File: src/rtl/i2c_clk_gen.sv
// I2C SCL bit-clock generator: four-quarter divider with slave clock-stretch hold and timeout.
// Define I2C_SCL_SYNC_EN to pass scl_in_i through a 2-flop synchronizer before the stretch check.
module i2c_clk_gen #(
   parameter int DIVIDER         = 6500,
   parameter int CNT_W           = 15,
   parameter int CHK_OFS         = 2,
   parameter int TO_W            = 16,
   parameter int STRETCH_TIMEOUT = 65535
) (
   input  logic       clk,
   input  logic       rst,
   input  logic       ena_i,
   input  logic       scl_in_i,
   input  logic       clear_err_i,
   output logic       scl_oe_o,
   output logic       data_clk_o,
   output logic [1:0] quarter_o,
   output logic       data_tick_o,
   output logic       stretching_o,
   output logic       timeout_err_o,
   output logic       busy_o
);

   localparam logic [CNT_W-1:0] Q1   = CNT_W'(DIVIDER);
   localparam logic [CNT_W-1:0] Q2   = CNT_W'(2 * DIVIDER);
   localparam logic [CNT_W-1:0] Q3   = CNT_W'(3 * DIVIDER);
   localparam logic [CNT_W-1:0] LAST = CNT_W'(4 * DIVIDER - 1);
   localparam logic [CNT_W-1:0] CHK  = CNT_W'(2 * DIVIDER + CHK_OFS);
   localparam logic [TO_W-1:0]  TMO  = TO_W'(STRETCH_TIMEOUT);

   logic             scl_s;
   logic [CNT_W-1:0] cnt_q, cnt_d;
   logic [TO_W-1:0]  tcnt_q, tcnt_d;
   logic             busy_q, busy_d;
   logic             abandon_q, abandon_d;
   logic             scl_oe_q, scl_oe_d;
   logic             data_clk_q, data_clk_d;
   logic [1:0]       quarter_q, quarter_d;
   logic             tick_q, tick_d;
   logic             stretch_q, stretch_d;
   logic             terr_q, terr_d;
   logic             at_chk;
   logic             tmo_set;

`ifdef I2C_SCL_SYNC_EN
   logic [1:0] sync_q;

   always_ff @(posedge clk) begin
      if (rst) sync_q <= '0;
      else     sync_q <= {sync_q[0], scl_in_i};
   end

   assign scl_s = sync_q[1];
`else
   assign scl_s = scl_in_i;
`endif

   assign at_chk = busy_q && (cnt_q == CHK) && !scl_s && !abandon_q;

   always_comb begin
      busy_d    = busy_q;
      cnt_d     = cnt_q;
      tcnt_d    = tcnt_q;
      abandon_d = abandon_q;
      stretch_d = 1'b0;
      tmo_set   = 1'b0;
      if (!busy_q) begin
         cnt_d  = '0;
         busy_d = ena_i;
      end else if (at_chk && (tcnt_q < TMO)) begin
         stretch_d = 1'b1;
         tcnt_d    = tcnt_q + 1'b1;
      end else begin
         // Timeout abandons the stretch until the next wrap re-arms it.
         if (at_chk) begin
            tmo_set   = 1'b1;
            abandon_d = 1'b1;
         end
         if (cnt_q == LAST) begin
            cnt_d     = '0;
            busy_d    = ena_i;
            tcnt_d    = '0;
            abandon_d = 1'b0;
         end else begin
            cnt_d = cnt_q + 1'b1;
         end
      end
   end

   always_comb begin
      scl_oe_d   = busy_d && (cnt_d < Q2);
      data_clk_d = busy_d && (cnt_d >= Q1) && (cnt_d < Q3);
      tick_d     = busy_d && (cnt_d == Q1);
      quarter_d  = 2'd0;
      if (busy_d) begin
         if (cnt_d < Q1)      quarter_d = 2'd0;
         else if (cnt_d < Q2) quarter_d = 2'd1;
         else if (cnt_d < Q3) quarter_d = 2'd2;
         else                 quarter_d = 2'd3;
      end
      terr_d = terr_q;
      if (tmo_set)          terr_d = 1'b1;
      else if (clear_err_i) terr_d = 1'b0;
   end

   always_ff @(posedge clk) begin
      if (rst) begin
         cnt_q      <= '0;
         tcnt_q     <= '0;
         busy_q     <= 1'b0;
         abandon_q  <= 1'b0;
         scl_oe_q   <= 1'b0;
         data_clk_q <= 1'b0;
         quarter_q  <= 2'd0;
         tick_q     <= 1'b0;
         stretch_q  <= 1'b0;
         terr_q     <= 1'b0;
      end else begin
         cnt_q      <= cnt_d;
         tcnt_q     <= tcnt_d;
         busy_q     <= busy_d;
         abandon_q  <= abandon_d;
         scl_oe_q   <= scl_oe_d;
         data_clk_q <= data_clk_d;
         quarter_q  <= quarter_d;
         tick_q     <= tick_d;
         stretch_q  <= stretch_d;
         terr_q     <= terr_d;
      end
   end

   assign scl_oe_o      = scl_oe_q;
   assign data_clk_o    = data_clk_q;
   assign quarter_o     = quarter_q;
   assign data_tick_o   = tick_q;
   assign stretching_o  = stretch_q;
   assign timeout_err_o = terr_q;
   assign busy_o        = busy_q;

endmodule

File: config.mk
export PLATFORM = ihp-sg13g2
export DESIGN_NAME = i2c_clk_gen
export DESIGN_NICKNAME = d
export VERILOG_FILES = /design/src/rtl/i2c_clk_gen.sv
export SDC_FILE = /design/constraint.sdc
export NUM_CORES = 1
export LEC_CHECK = 0
export BUFFER_PORTS_ARGS = -buffer_cell sg13g2_buf_4
export CAP_MARGIN = 30
export CORE_UTILIZATION = 45
export DETAILED_ROUTE_END_ITERATION = 16
export PLACE_DENSITY_LB_ADDON = 0.1
export SYNTH_ARGS = -nofsm -noshare
export SYNTH_HDL_FRONTEND = slang
export SYNTH_SLANG_ARGS = --single-unit
export TNS_END_PERCENT = 5
File: constraint.sdc
create_clock -name clk -period 2.5 [get_ports clk]
set_clock_uncertainty 0.05 [all_clocks]
set_input_delay 0.25 -clock clk [delete_from_list [all_inputs] [get_ports clk]]
set_output_delay 0.25 -clock clk [all_outputs]
set_load 0.03 [all_outputs]
---- After elaboration in Yosys (flattened, before gate mapping) ----
Cells that the tools add are included.
storage, ports and cells
  register bits ........................... 40
  bits in latches ......................... 0
  bits in writable memories ............... 0
  ROM bits ................................ 0
  bits of input ports ..................... 5
  output and inout port bits .............. 8
  word-level logic and storage cells ...... 60
  memories kept ........................... 0
operators by class
  add/subtract/negate cells ............... 2
  $mul .................................... 0
  div/mod/pow operators ................... 0
  $lt $le $gt $ge ......................... 5
  eq/ne operators ......................... 3
  shift-type cells ........................ 0
  multiplexer cells ....................... 18
  bitwise gates (word level) .............. 3
  reduce and logical (&&, ||, !) cells .... 18
operator list
  operator                                                       count
  2-to-1 mux 15 bit                                              3
  2-to-1 mux 16 bit                                              2
  adder 16 x 1 -> 16 bit (second input constant)                 1
  less-than comparator 16 bit (second input constant)            1
  adder 15 x 1 -> 15 bit (second input constant)                 1
  equality test 15 x 13 -> 1 bit (second input constant)         1
  equality test 15 x 14 -> 1 bit (second input constant)         1
  equality test 15 bit (second input constant)                   1
  >= comparator 15 x 13 -> 1 bit (second input constant)         1
  less-than comparator 15 x 13 -> 1 bit (second input constant)  1
  less-than comparator 15 x 14 -> 1 bit (second input constant)  1
  less-than comparator 15 bit (second input constant)            1
  2-to-1 mux 1 bit                                               13
  logical AND 1 bit                                              8
  nonzero test 2 bit                                             3
  OR reduction 4 bit                                             1
  NOT 1 bit                                                      3
  AND reduction 3 bit                                            1
  OR reduction 3 bit                                             1
  zero test 1 bit                                                2
  AND reduction 2 bit                                            1
  OR reduction 2 bit                                             1

---- Logic depth before layout (Yosys ltp) ----
Gate-level depths: netlist (run 1).
  depth after elaboration ................. 10
  depth in mapped cells ................... 10
  depth with buffers taken out ............ 7

---- Worst setup path after synthesis (run 1) ----
No wires, ideal clock.
  path type ............................... flip-flop to flip-flop
  start ................................... register busy_q, in the netlist busy_o
  end ..................................... register tcnt_q[11]
  data arrival time ....................... 1382 ps
  data required time ...................... 2326 ps
  slack ................................... 944 ps
  stages on the path, launching flop included .. 10
  cells stage by stage .................... dfrbpq_1 -> buf_1 -> nand3b_1 -> nor4_2 -> nor2b_1 -> buf_4 -> o21ai_1 -> buf_4 -> a22oi_1 -> nor2_1
on the way
  longest elaborated chain between the ends .. 6
  elaborated cells between the ends (all ways) .. 7
  classes of those cells .................. 1 x mux; 6 x reduce/logical
ends and longest elaborated chain
  element                               RTL line  RTL
  from (decl)                           34        logic busy_q, busy_d;
  from (signal assigned)                121       busy_q <= busy_d;
  logical AND 1 bit (3 in a row)        58        assign at_chk = busy_q && (cnt_q == CHK) && !scl_s && !abandon_q;
  logical AND 1 bit                     70        end else if (at_chk && (tcnt_q < TMO)) begin
  nonzero test 2 bit (no source line)   --
  AND reduction 2 bit (no source line)  --
  to (signal assigned)                  120       tcnt_q <= tcnt_d;
  to (decl)                             33        logic [TO_W-1:0] tcnt_q, tcnt_d;
Parallel ways exist; a longest one is shown, timed or not.
A chain may end at the register's enable or synchronous reset.

---- Worst setup path in the final report (run 1) ----
  start ................................... register cnt_q[1]
  end ..................................... register tcnt_q[5]
on the way
  longest elaborated chain between the ends .. 7
  elaborated cells between the ends (all ways) .. 9
  classes of those cells .................. 2 x eq/ne; 1 x mux; 6 x reduce/logical
ends and longest elaborated chain
  element                               RTL line  RTL
  from (decl)                           32        logic [CNT_W-1:0] cnt_q, cnt_d;
  from (signal assigned)                119       cnt_q <= cnt_d;
  equality test 15 x 14 -> 1 bit        58
  logical AND 1 bit (3 in a row)        58
  logical AND 1 bit                     70
  nonzero test 2 bit (no source line)   --
  AND reduction 2 bit (no source line)  --
Parallel ways exist; a longest one is shown, timed or not.

==> results.sh, run 1 <==
export IMPL_grt_util_all_layers=0.0591
export IMPL_hold_depth=2
export IMPL_postCtsSetupBuffers=0
export IMPL_cts_hold_buffers=0
export IMPL_grt_max_degree=9
export IMPL_start_util=0.472
export IMPL_dr_pass1_iters=4
export IMPL_worstPathRequired_ns=2.55
export IMPL_syn_instance_count=276
export IMPL_ios=13
export IMPL_endpoint_kind="flop"
export IMPL_wire_per_inst_um=21.6
export IMPL_rsz0062_at_grt="false"
export IMPL_hold_path_class="in -> reg"
export IMPL_start_kind="flop"
export IMPL_grt_pass1_wl_um=11800
export IMPL_drt_iter0_drc=174
export IMPL_postCtsResizedCells=0
export IMPL_syn2layout_area_growth_pct=11.9
export IMPL_root_buffer="buf_4"
export IMPL_grt_pass1_vias=1976
export IMPL_placedInstanceArea_um2=4780
export IMPL_design_core_area_um2=9300
export IMPL_syn_area_um2=4390
export IMPL_finalSetupViolations=0
export IMPL_htree_levels=3
export IMPL_tns_ns=0
export IMPL_period_share=0.803
export IMPL_fp_dieH_um=134
export IMPL_antenna_left=0
export IMPL_leakagePower_uw=0.288
export IMPL_yosysWarnings=1
export IMPL_cp_arrival_ns=2.06
export IMPL_cts_buffers=9
export IMPL_min_period_ns=2.01
export IMPL_drv_slew=0
export IMPL_cts_buffer_depth=2
export IMPL_synth_distinct_cells=33
export IMPL_taps=0
export IMPL_fin_ws_ns=0.492
export IMPL_path_clk_slew_ns=0.04
export IMPL_slew_headroom=0.850
export IMPL_drv_fanout=0
export IMPL_seq_area_frac_synth=0.447
export IMPL_power_density_nw_per_um2=240
export IMPL_antenna_found_initial=0
export IMPL_syn_area_per_cell_um2=15.9
export IMPL_fmax_mhz=498
export IMPL_clock_latency_ns=0.23
export IMPL_drive_gt1_frac=0.0831
export IMPL_drv_cap=0
export IMPL_crit_path_max_fanout=8
export IMPL_dpl_hpwl_um=5500
export IMPL_max_slew_worst_pin_slew_ns=0.377
export IMPL_cts_tree="done"
export IMPL_layout_cells_non_filler=337
export IMPL_cts_sink_count=40
export IMPL_portBuffers=12
export IMPL_final_nets=344
export IMPL_rr_worst_depth=8
export IMPL_avgViaCountPerCell=6.03
export IMPL_dieArea_um2=17900
export IMPL_diodes=0
export IMPL_worstSetupPathType="reg -> reg"
export IMPL_die_w_um=134
export IMPL_rows=25
export IMPL_drc=0
export IMPL_place_ws_ns=0.447
export IMPL_dpl_cell_count=328
export IMPL_place_gp_congestion=0.436
export IMPL_ys_flop_type="dfrbpq_1"
export IMPL_irDropWorstVdd_mv=1.30
export IMPL_finalWirelength_um=7290
export IMPL_ys_seq_elements=40
export IMPL_hold_viol_final=0
export IMPL_vias=2033
export IMPL_grt_ovfl_total=0
export IMPL_status="finished clean"
export IMPL_postLayoutCellArea_um2=4910
metrics by stage:
stage                     power [µW]  utilization  hold WS (ns)
after detailed placement         914        0.514         0.215
final                           1180        0.528         0.116
after CTS                       1190        0.528         0.102
after floorplan                  905            -         0.223
after global placement           914        0.514         0.211
after global routing            1210        0.528        0.0990
report_power, final:
| part | switching, µW | internal, µW |
|---|---|---|
| Combinational | 24.7 | 10.2 |
| Sequential | 1.86 | 867 |
| Clock | 141 | 132 |
| Total | 168 | 1010 |
flip-flops by register name, indices dropped and copies added (netlist names):
name	flops
cnt_q	15
busy_o	1
timeout_err_o	1
tcnt_q	16
stretching_o	1
abandon_q	1
quarter_o	2
data_clk_o	1
scl_oe_o	1
data_tick_o	1
cell usage in the layout (no fill, tap or decap), types with 5 or more instances in the layout:
| cell | instances |
|---|---|
| a21o_1 | 5 |
| a21oi_1 | 8 |
| a22oi_1 | 16 |
| and2_1 | 7 |
| buf_1 | 16 |
| buf_4 | 21 |
| dfrbpq_1 | 40 |
| inv_1 | 12 |
| mux2_1 | 5 |
| nand2_1 | 21 |
| nand3_1 | 12 |
| nand4_1 | 13 |
| nor2_1 | 39 |
| nor2b_1 | 6 |
| nor3_1 | 10 |
| nor4_1 | 5 |
| o21ai_1 | 8 |
| tiehi | 40 |
| xnor2_1 | 18 |
| xor2_1 | 7 |
path summary, 6_finish.rpt:
kind         slack, ns                      end                start
min reg2reg       0.23      cnt_q[0]$_SDFF_PP0_  cnt_q[0]$_SDFF_PP0_
min               0.12  tcnt_q[13]$_SDFFE_PP0P_                  rst
max reg2reg       0.49   tcnt_q[5]$_SDFFE_PP0P_  cnt_q[1]$_SDFF_PP0_
max               0.49   tcnt_q[5]$_SDFFE_PP0P_  cnt_q[1]$_SDFF_PP0_
layer usage:
layer | up-vias | share of wire | routed length, µm | GRT usage
Metal1 | 1078 | - | - | -
Metal2 | 904 | 0.56 | 4080 | 0.162
Metal3 | 51 | 0.40 | 2930 | 0.0843
Metal4 | 0 | 0.038 | 276 | 0
Metal5 | - | 0 | 0 | 0
cell type report:
type / count / area, µm²
Fill cell: 547 / 4390
Timing Repair Buffer: 28 / 290
Clock buffer: 9 / 131
Tie cell: 40 / 290
Multi-Input combinational cell: 208 / 2170
Inverter: 12 / 65.3
Sequential cell: 40 / 1960
cell usage after synthesis, types with 2 or more instances:
cell | instances | area (µm²)
dfrbpq_1 | 40 | 1960
nor2_1 | 39 | 283
xor2_1 | 7 | 102
nand2_1 | 21 | 152
buf_8 | 3 | 70.8
buf_1 | 8 | 58.1
mux2_1 | 5 | 90.7
a22oi_1 | 16 | 174
a21oi_1 | 8 | 72.6
nand4_1 | 13 | 142
nor2b_1 | 6 | 54.4
nor4_2 | 4 | 87.1
nor4_1 | 5 | 54.4
nand3b_1 | 4 | 50.8
nand3_1 | 12 | 109
inv_1 | 12 | 65.3
o21ai_1 | 8 | 72.6
nor3_1 | 10 | 90.7
or3_1 | 3 | 38.1
and2_1 | 7 | 63.5
or2_1 | 2 | 18.1
buf_4 | 3 | 43.5
nand2b_1 | 4 | 36.3
a21o_1 | 5 | 63.5
and4_1 | 4 | 58.1
xnor2_1 | 18 | 261
and3_1 | 3 | 38.1
worst max-delay path: stages (launching register included):
cell      delay [ns]
dfrbpq_1        0.26
nor2b_1         0.15
nand4_1         0.14
nor4_2          0.32
nor2b_1         0.32
o21ai_1         0.27
buf_1           0.21
a22oi_1         0.12
nor2_1          0.05
cell families after synthesis:
group           share of synthesized area
other cells                       0.00166
simple gates                        0.295
compound gates                     0.0971
flops                               0.447
xor+xnor                           0.0828
buf+inv                            0.0563
mux                                0.0207
Note: power is estimated with default switching activity, not from simulation.
==> inputs of run 2 (changes only) <==
clock period = 1.6 ns   (was 2.5 ns; I/O delays follow)
==> results.sh, run 2 (same netlist as run 1, synthesis figures left out) <==
export IMPL_leakagePower_uw=0.278
export IMPL_fill_cells=527
export IMPL_slowest_delay_ns=0.26
export IMPL_cts_buffers=9
export IMPL_postLayoutCellArea_um2=5140
export IMPL_drc=0
export IMPL_finalSetupViolations=0
export IMPL_dieArea_um2=17900
export IMPL_dr_pass1_iters=4
export IMPL_worstSetupPathType="reg -> reg"
export IMPL_diodes=0
export IMPL_seqCellArea_um2=1960
export IMPL_final_nets=370
export IMPL_switchingPower_uw=264
export IMPL_fin_ws_ns=0.114
export IMPL_clock_latency_ns=0.23
export IMPL_drv_fanout=0
export IMPL_placedInstanceArea_um2=4880
export IMPL_drv_cap=0
export IMPL_die_w_um=134
export IMPL_antenna_left=0
export IMPL_regMostFlops="tcnt_q"
export IMPL_syn2layout_area_growth_pct=17.2
export IMPL_place_gp_congestion=0.436
export IMPL_cp_arrival_ns=1.54
export IMPL_cts_sink_count=40
export IMPL_portBuffers=12
export IMPL_drt_iter0_drc=153
export IMPL_multi_input_area_um2=2190
export IMPL_fp_dieH_um=134
export IMPL_hold_viol_final=0
export IMPL_dr_wl_metal4_um=136
export IMPL_wire_per_inst_um=20.3
export IMPL_grt_pass1_vias=2062
export IMPL_rows=25
export IMPL_fmax_mhz=673
export IMPL_cts_hold_buffers=0
export IMPL_wl_metal2_um=4170
export IMPL_mostFrequentLayoutCells="tiehi, nor2_1, dfrbpq_1"
export IMPL_cpMaxStageDelayCell="dfrbpq_1"
export IMPL_root_buffer="buf_4"
export IMPL_avgViaCountPerCell=5.82
export IMPL_start_kind="flop"
export IMPL_dr_wl_metal3_um=3070
export IMPL_swShare=0.143
export IMPL_grt_util_all_layers=0.0611
export IMPL_totalPowerFinal_uw=1840
export IMPL_path_cells="nand2b_1, nor4_2, and3_1, and2_1, o21ai_1, buf_2, a22oi_1, nor2_1"
export IMPL_htree_levels=3
export IMPL_drive_gt1_frac=0.107
export IMPL_min_period_ns=1.49
export IMPL_grt_ovfl_total=0
export IMPL_dpl_hpwl_um=5710
export IMPL_design_core_area_um2=9300
export IMPL_hold_path_class="in -> reg"
export IMPL_period_share=0.929
export IMPL_fin_util=0.553
export IMPL_clock_power_share=0.232
export IMPL_largest_reg_flops=16
export IMPL_max_slew_worst_pin_slew_ns=0.227
export IMPL_grt_max_degree=9
export IMPL_dpl_cell_count=342
export IMPL_power_density_nw_per_um2=359
export IMPL_layout_cells_non_filler=363
export IMPL_start_util=0.472
export IMPL_final_common_cell="tiehi"
export IMPL_ios=13
export IMPL_worstPathRequired_ns=1.66
export IMPL_crit_path_max_fanout=8
export IMPL_drv_slew=0
export IMPL_p_int_uw=1580
export IMPL_power_frac_seq=0.737
export IMPL_vias=2114
export IMPL_place_ws_ns=0.0664
export IMPL_irDropWorstVdd_mv=2.90
export IMPL_combinationalPowerShare=0.032
export IMPL_slew_headroom=0.910
export IMPL_status="finished clean"
export IMPL_antenna_found_initial=0
export IMPL_cts_buffer_depth=2
export IMPL_endpoint_kind="flop"
export IMPL_grt_pass1_wl_um=12200
export IMPL_finalWirelength_um=7390
export IMPL_cts_tree="done"
export IMPL_path_clk_slew_ns=0.04
export IMPL_taps=0
run 2: timing repair:
item	4_1_cts	5_1_grt
setup buffers	0	12
resized for setup	0	7
endpoints found under the setup margin	0	18
run 2: per-stage QoR:
stage,setup TNS [ns],hold WS [ns]
after detailed placement,0,0.250
after global routing,-0.0204,0.0228
after global placement,0,0.242
after floorplan,0,0.223
after CTS,0,0.0224
final,0,0.0342
run 2: metal layers:
| layer | part of all wire | global-route usage | vias to the layer above |
|---|---|---|---|
| Metal5 | 0.00041 | 0 | - |
| Metal4 | 0.018 | 0 | 2 |
| Metal3 | 0.42 | 0.0903 | 30 |
| Metal2 | 0.57 | 0.163 | 947 |
| Metal1 | - | - | 1135 |
run 2: worst max-delay path, delay by kind of cell, from the launching register on:
family,cells,cell delay (ns)
compound gates,2,0.20
simple gates,5,0.72
buf+inv,1,0.13
flops,1,0.26
run 2: path summary, 6_finish.rpt:
kind	start	end	slack [ns]	cells after the start
worst max register to register	cnt_q[10]$_SDFF_PP0_	tcnt_q[7]$_SDFFE_PP0P_	0.11	8
worst min-delay path	rst	timeout_err_o$_SDFFE_PP0P_	0.03	2
worst max-delay path	cnt_q[10]$_SDFF_PP0_	tcnt_q[7]$_SDFFE_PP0P_	0.11	8
worst min register to register	timeout_err_o$_SDFFE_PP0P_	timeout_err_o$_SDFFE_PP0P_	0.26	2
run 2: power groups by stage:
stage | registers (µW) | clock network (µW) | logic (µW)
after detailed placement | 1370 | 0 | 55.6
after global placement | 1370 | 0 | 55.8
final | 1360 | 427 | 58.1
after floorplan | 1380 | 0 | 37.7
after CTS | 1360 | 451 | 56.0
after global routing | 1360 | 491 | 66.4
run 2: final cells by class:
class,instances,area share
Clock buffer,9,0.0254
Inverter,12,0.0127
Multi-Input combinational cell,208,0.426
Sequential cell,40,0.382
Tie cell,40,0.0565
Timing Repair Buffer,54,0.0975
==> inputs of run 3 (changes only) <==
CORE_UTILIZATION = 31   (was 45)
==> results.sh, run 3 (same netlist as run 1, synthesis figures left out) <==
export IMPL_status="finished clean"
export IMPL_layout_cells_non_filler=362
export IMPL_start_kind="flop"
export IMPL_ios=13
export IMPL_path_cells="nand4_1, buf_2, nor4_1, xnor2_1, or3_1, nor2_1, o21ai_1, nor4_1"
export IMPL_vias=2086
export IMPL_final_common_cell="tiehi"
export IMPL_fin_util=0.370
export IMPL_cts_tree="done"
export IMPL_clock_latency_ns=0.23
export IMPL_diodes=0
export IMPL_crit_family="simple AND/OR/NAND/NOR gates"
export IMPL_cp_arrival_ns=1.53
export IMPL_largest_reg_flops=16
export IMPL_crit_path_max_fanout=8
export IMPL_placedInstanceArea_um2=4940
export IMPL_design_core_area_um2=13900
export IMPL_min_period_ns=1.49
export IMPL_cts_hold_buffers=0
export IMPL_tns_ns=0
export IMPL_place_gp_congestion=0.460
export IMPL_regMostFlops="tcnt_q"
export IMPL_hold_viol_final=0
export IMPL_slew_headroom=0.909
export IMPL_cpMaxStageDelayCell="nor4_1"
export IMPL_finalSetupViolations=0
export IMPL_worstPathRequired_ns=1.64
export IMPL_root_buffer="buf_4"
export IMPL_dr_pass1_iters=4
export IMPL_cp_num_buf_inv=1
export IMPL_final_nets=369
export IMPL_fin_ws_ns=0.107
export IMPL_period_share=0.933
export IMPL_rows=31
export IMPL_grt_pass1_wl_um=12500
export IMPL_htree_levels=3
export IMPL_fmax_mhz=670
export IMPL_start_util=0.316
export IMPL_wire_per_inst_um=21.2
export IMPL_dpl_hpwl_um=5930
export IMPL_taps=0
export IMPL_path_clk_slew_ns=0.04
export IMPL_grt_pass1_vias=2171
export IMPL_cts_sink_count=40
export IMPL_cts_buffers=9
export IMPL_drv_cap=0
export IMPL_mostFrequentLayoutCells="tiehi, nor2_1, dfrbpq_1"
export IMPL_die_w_um=154
export IMPL_antenna_left=0
export IMPL_dr_wl_metal3_um=3190
export IMPL_syn2layout_area_growth_pct=17.1
export IMPL_fp_dieH_um=154
export IMPL_crit_top_cell="nor4_1"
export IMPL_max_slew_worst_pin_slew_ns=0.229
export IMPL_grt_max_degree=9
export IMPL_drv_slew=0
export IMPL_drc=0
export IMPL_postLayoutCellArea_um2=5140
export IMPL_place_ws_ns=-0.0427
export IMPL_dr_wl_metal4_um=298
export IMPL_dpl_cell_count=349
export IMPL_leakagePower_uw=0.557
export IMPL_grt_ovfl_total=0
export IMPL_portBuffers=12
export IMPL_grt_util_all_layers=0.0466
export IMPL_hold_path_class="in -> reg"
export IMPL_irDropWorstVdd_mv=5.22
export IMPL_wl_metal2_um=4190
export IMPL_finalWirelength_um=7680
export IMPL_worstSetupPathType="reg -> reg"
export IMPL_slowest_delay_ns=0.24
export IMPL_drt_iter0_drc=113
export IMPL_drv_fanout=0
export IMPL_power_density_nw_per_um2=360
export IMPL_avgViaCountPerCell=5.76
export IMPL_antenna_found_initial=0
export IMPL_rsz0062_at_grt="true"
export IMPL_cts_buffer_depth=2
export IMPL_endpoint_kind="flop"
export IMPL_dieArea_um2=23700
export IMPL_drive_gt1_frac=0.108
[run 3: cell types whose count changed in the layout (fill, tap and decap cells not counted), sizes merged]
cell,before,now
buf,63,62
[run 3: cell type report]
type	instances	area [µm²]
clock buffers	9	131
fillers	923	8760
inverters	12	65.3
multi-input cells	208	2180
flip-flops and latches	40	1970
tie cells	40	290
repair buffers	53	508
[run 3: layer usage]
metal,share of wire,vias to the layer above,global-route usage
Metal1,-,1132,-
Metal2,0.55,918,0.120
Metal3,0.42,36,0.0713
Metal4,0.039,0,0.00116
Metal5,0,-,0
[run 3: worst paths after layout]
check / to / cells past startpoint / slack (ns) / from
min: cnt_q[13]$_SDFF_PP0_ / 2 / 0.03 / rst
min reg2reg: abandon_q$_SDFFE_PP0P_ / 2 / 0.26 / abandon_q$_SDFFE_PP0P_
max reg2reg: data_tick_o$_SDFF_PP0_ / 8 / 0.11 / cnt_q[1]$_SDFF_PP0_
max: data_tick_o$_SDFF_PP0_ / 8 / 0.11 / cnt_q[1]$_SDFF_PP0_
[run 3: what timing repair did]
action,CTS,global route
resized for setup,0,10
endpoints found under the setup margin,1,19
cloned,0,0
hold endpoints to repair,0,0
pin swaps,1,3
setup buffers,1,3
[run 3: report_power, final]
group,switching (µW),internal [µW]
Clock,230,206
Combinational,38.3,17.7
Sequential,3.75,1350
[run 3: stage by stage]
stage | power [µW] | hold slack (ns)
after floorplan | 1410 | 0.223
after global placement | 1430 | 0.235
after detailed placement | 1430 | 0.246
after CTS | 1880 | 0.0130
after global routing | 1930 | 0.00945
final | 1850 | 0.0265
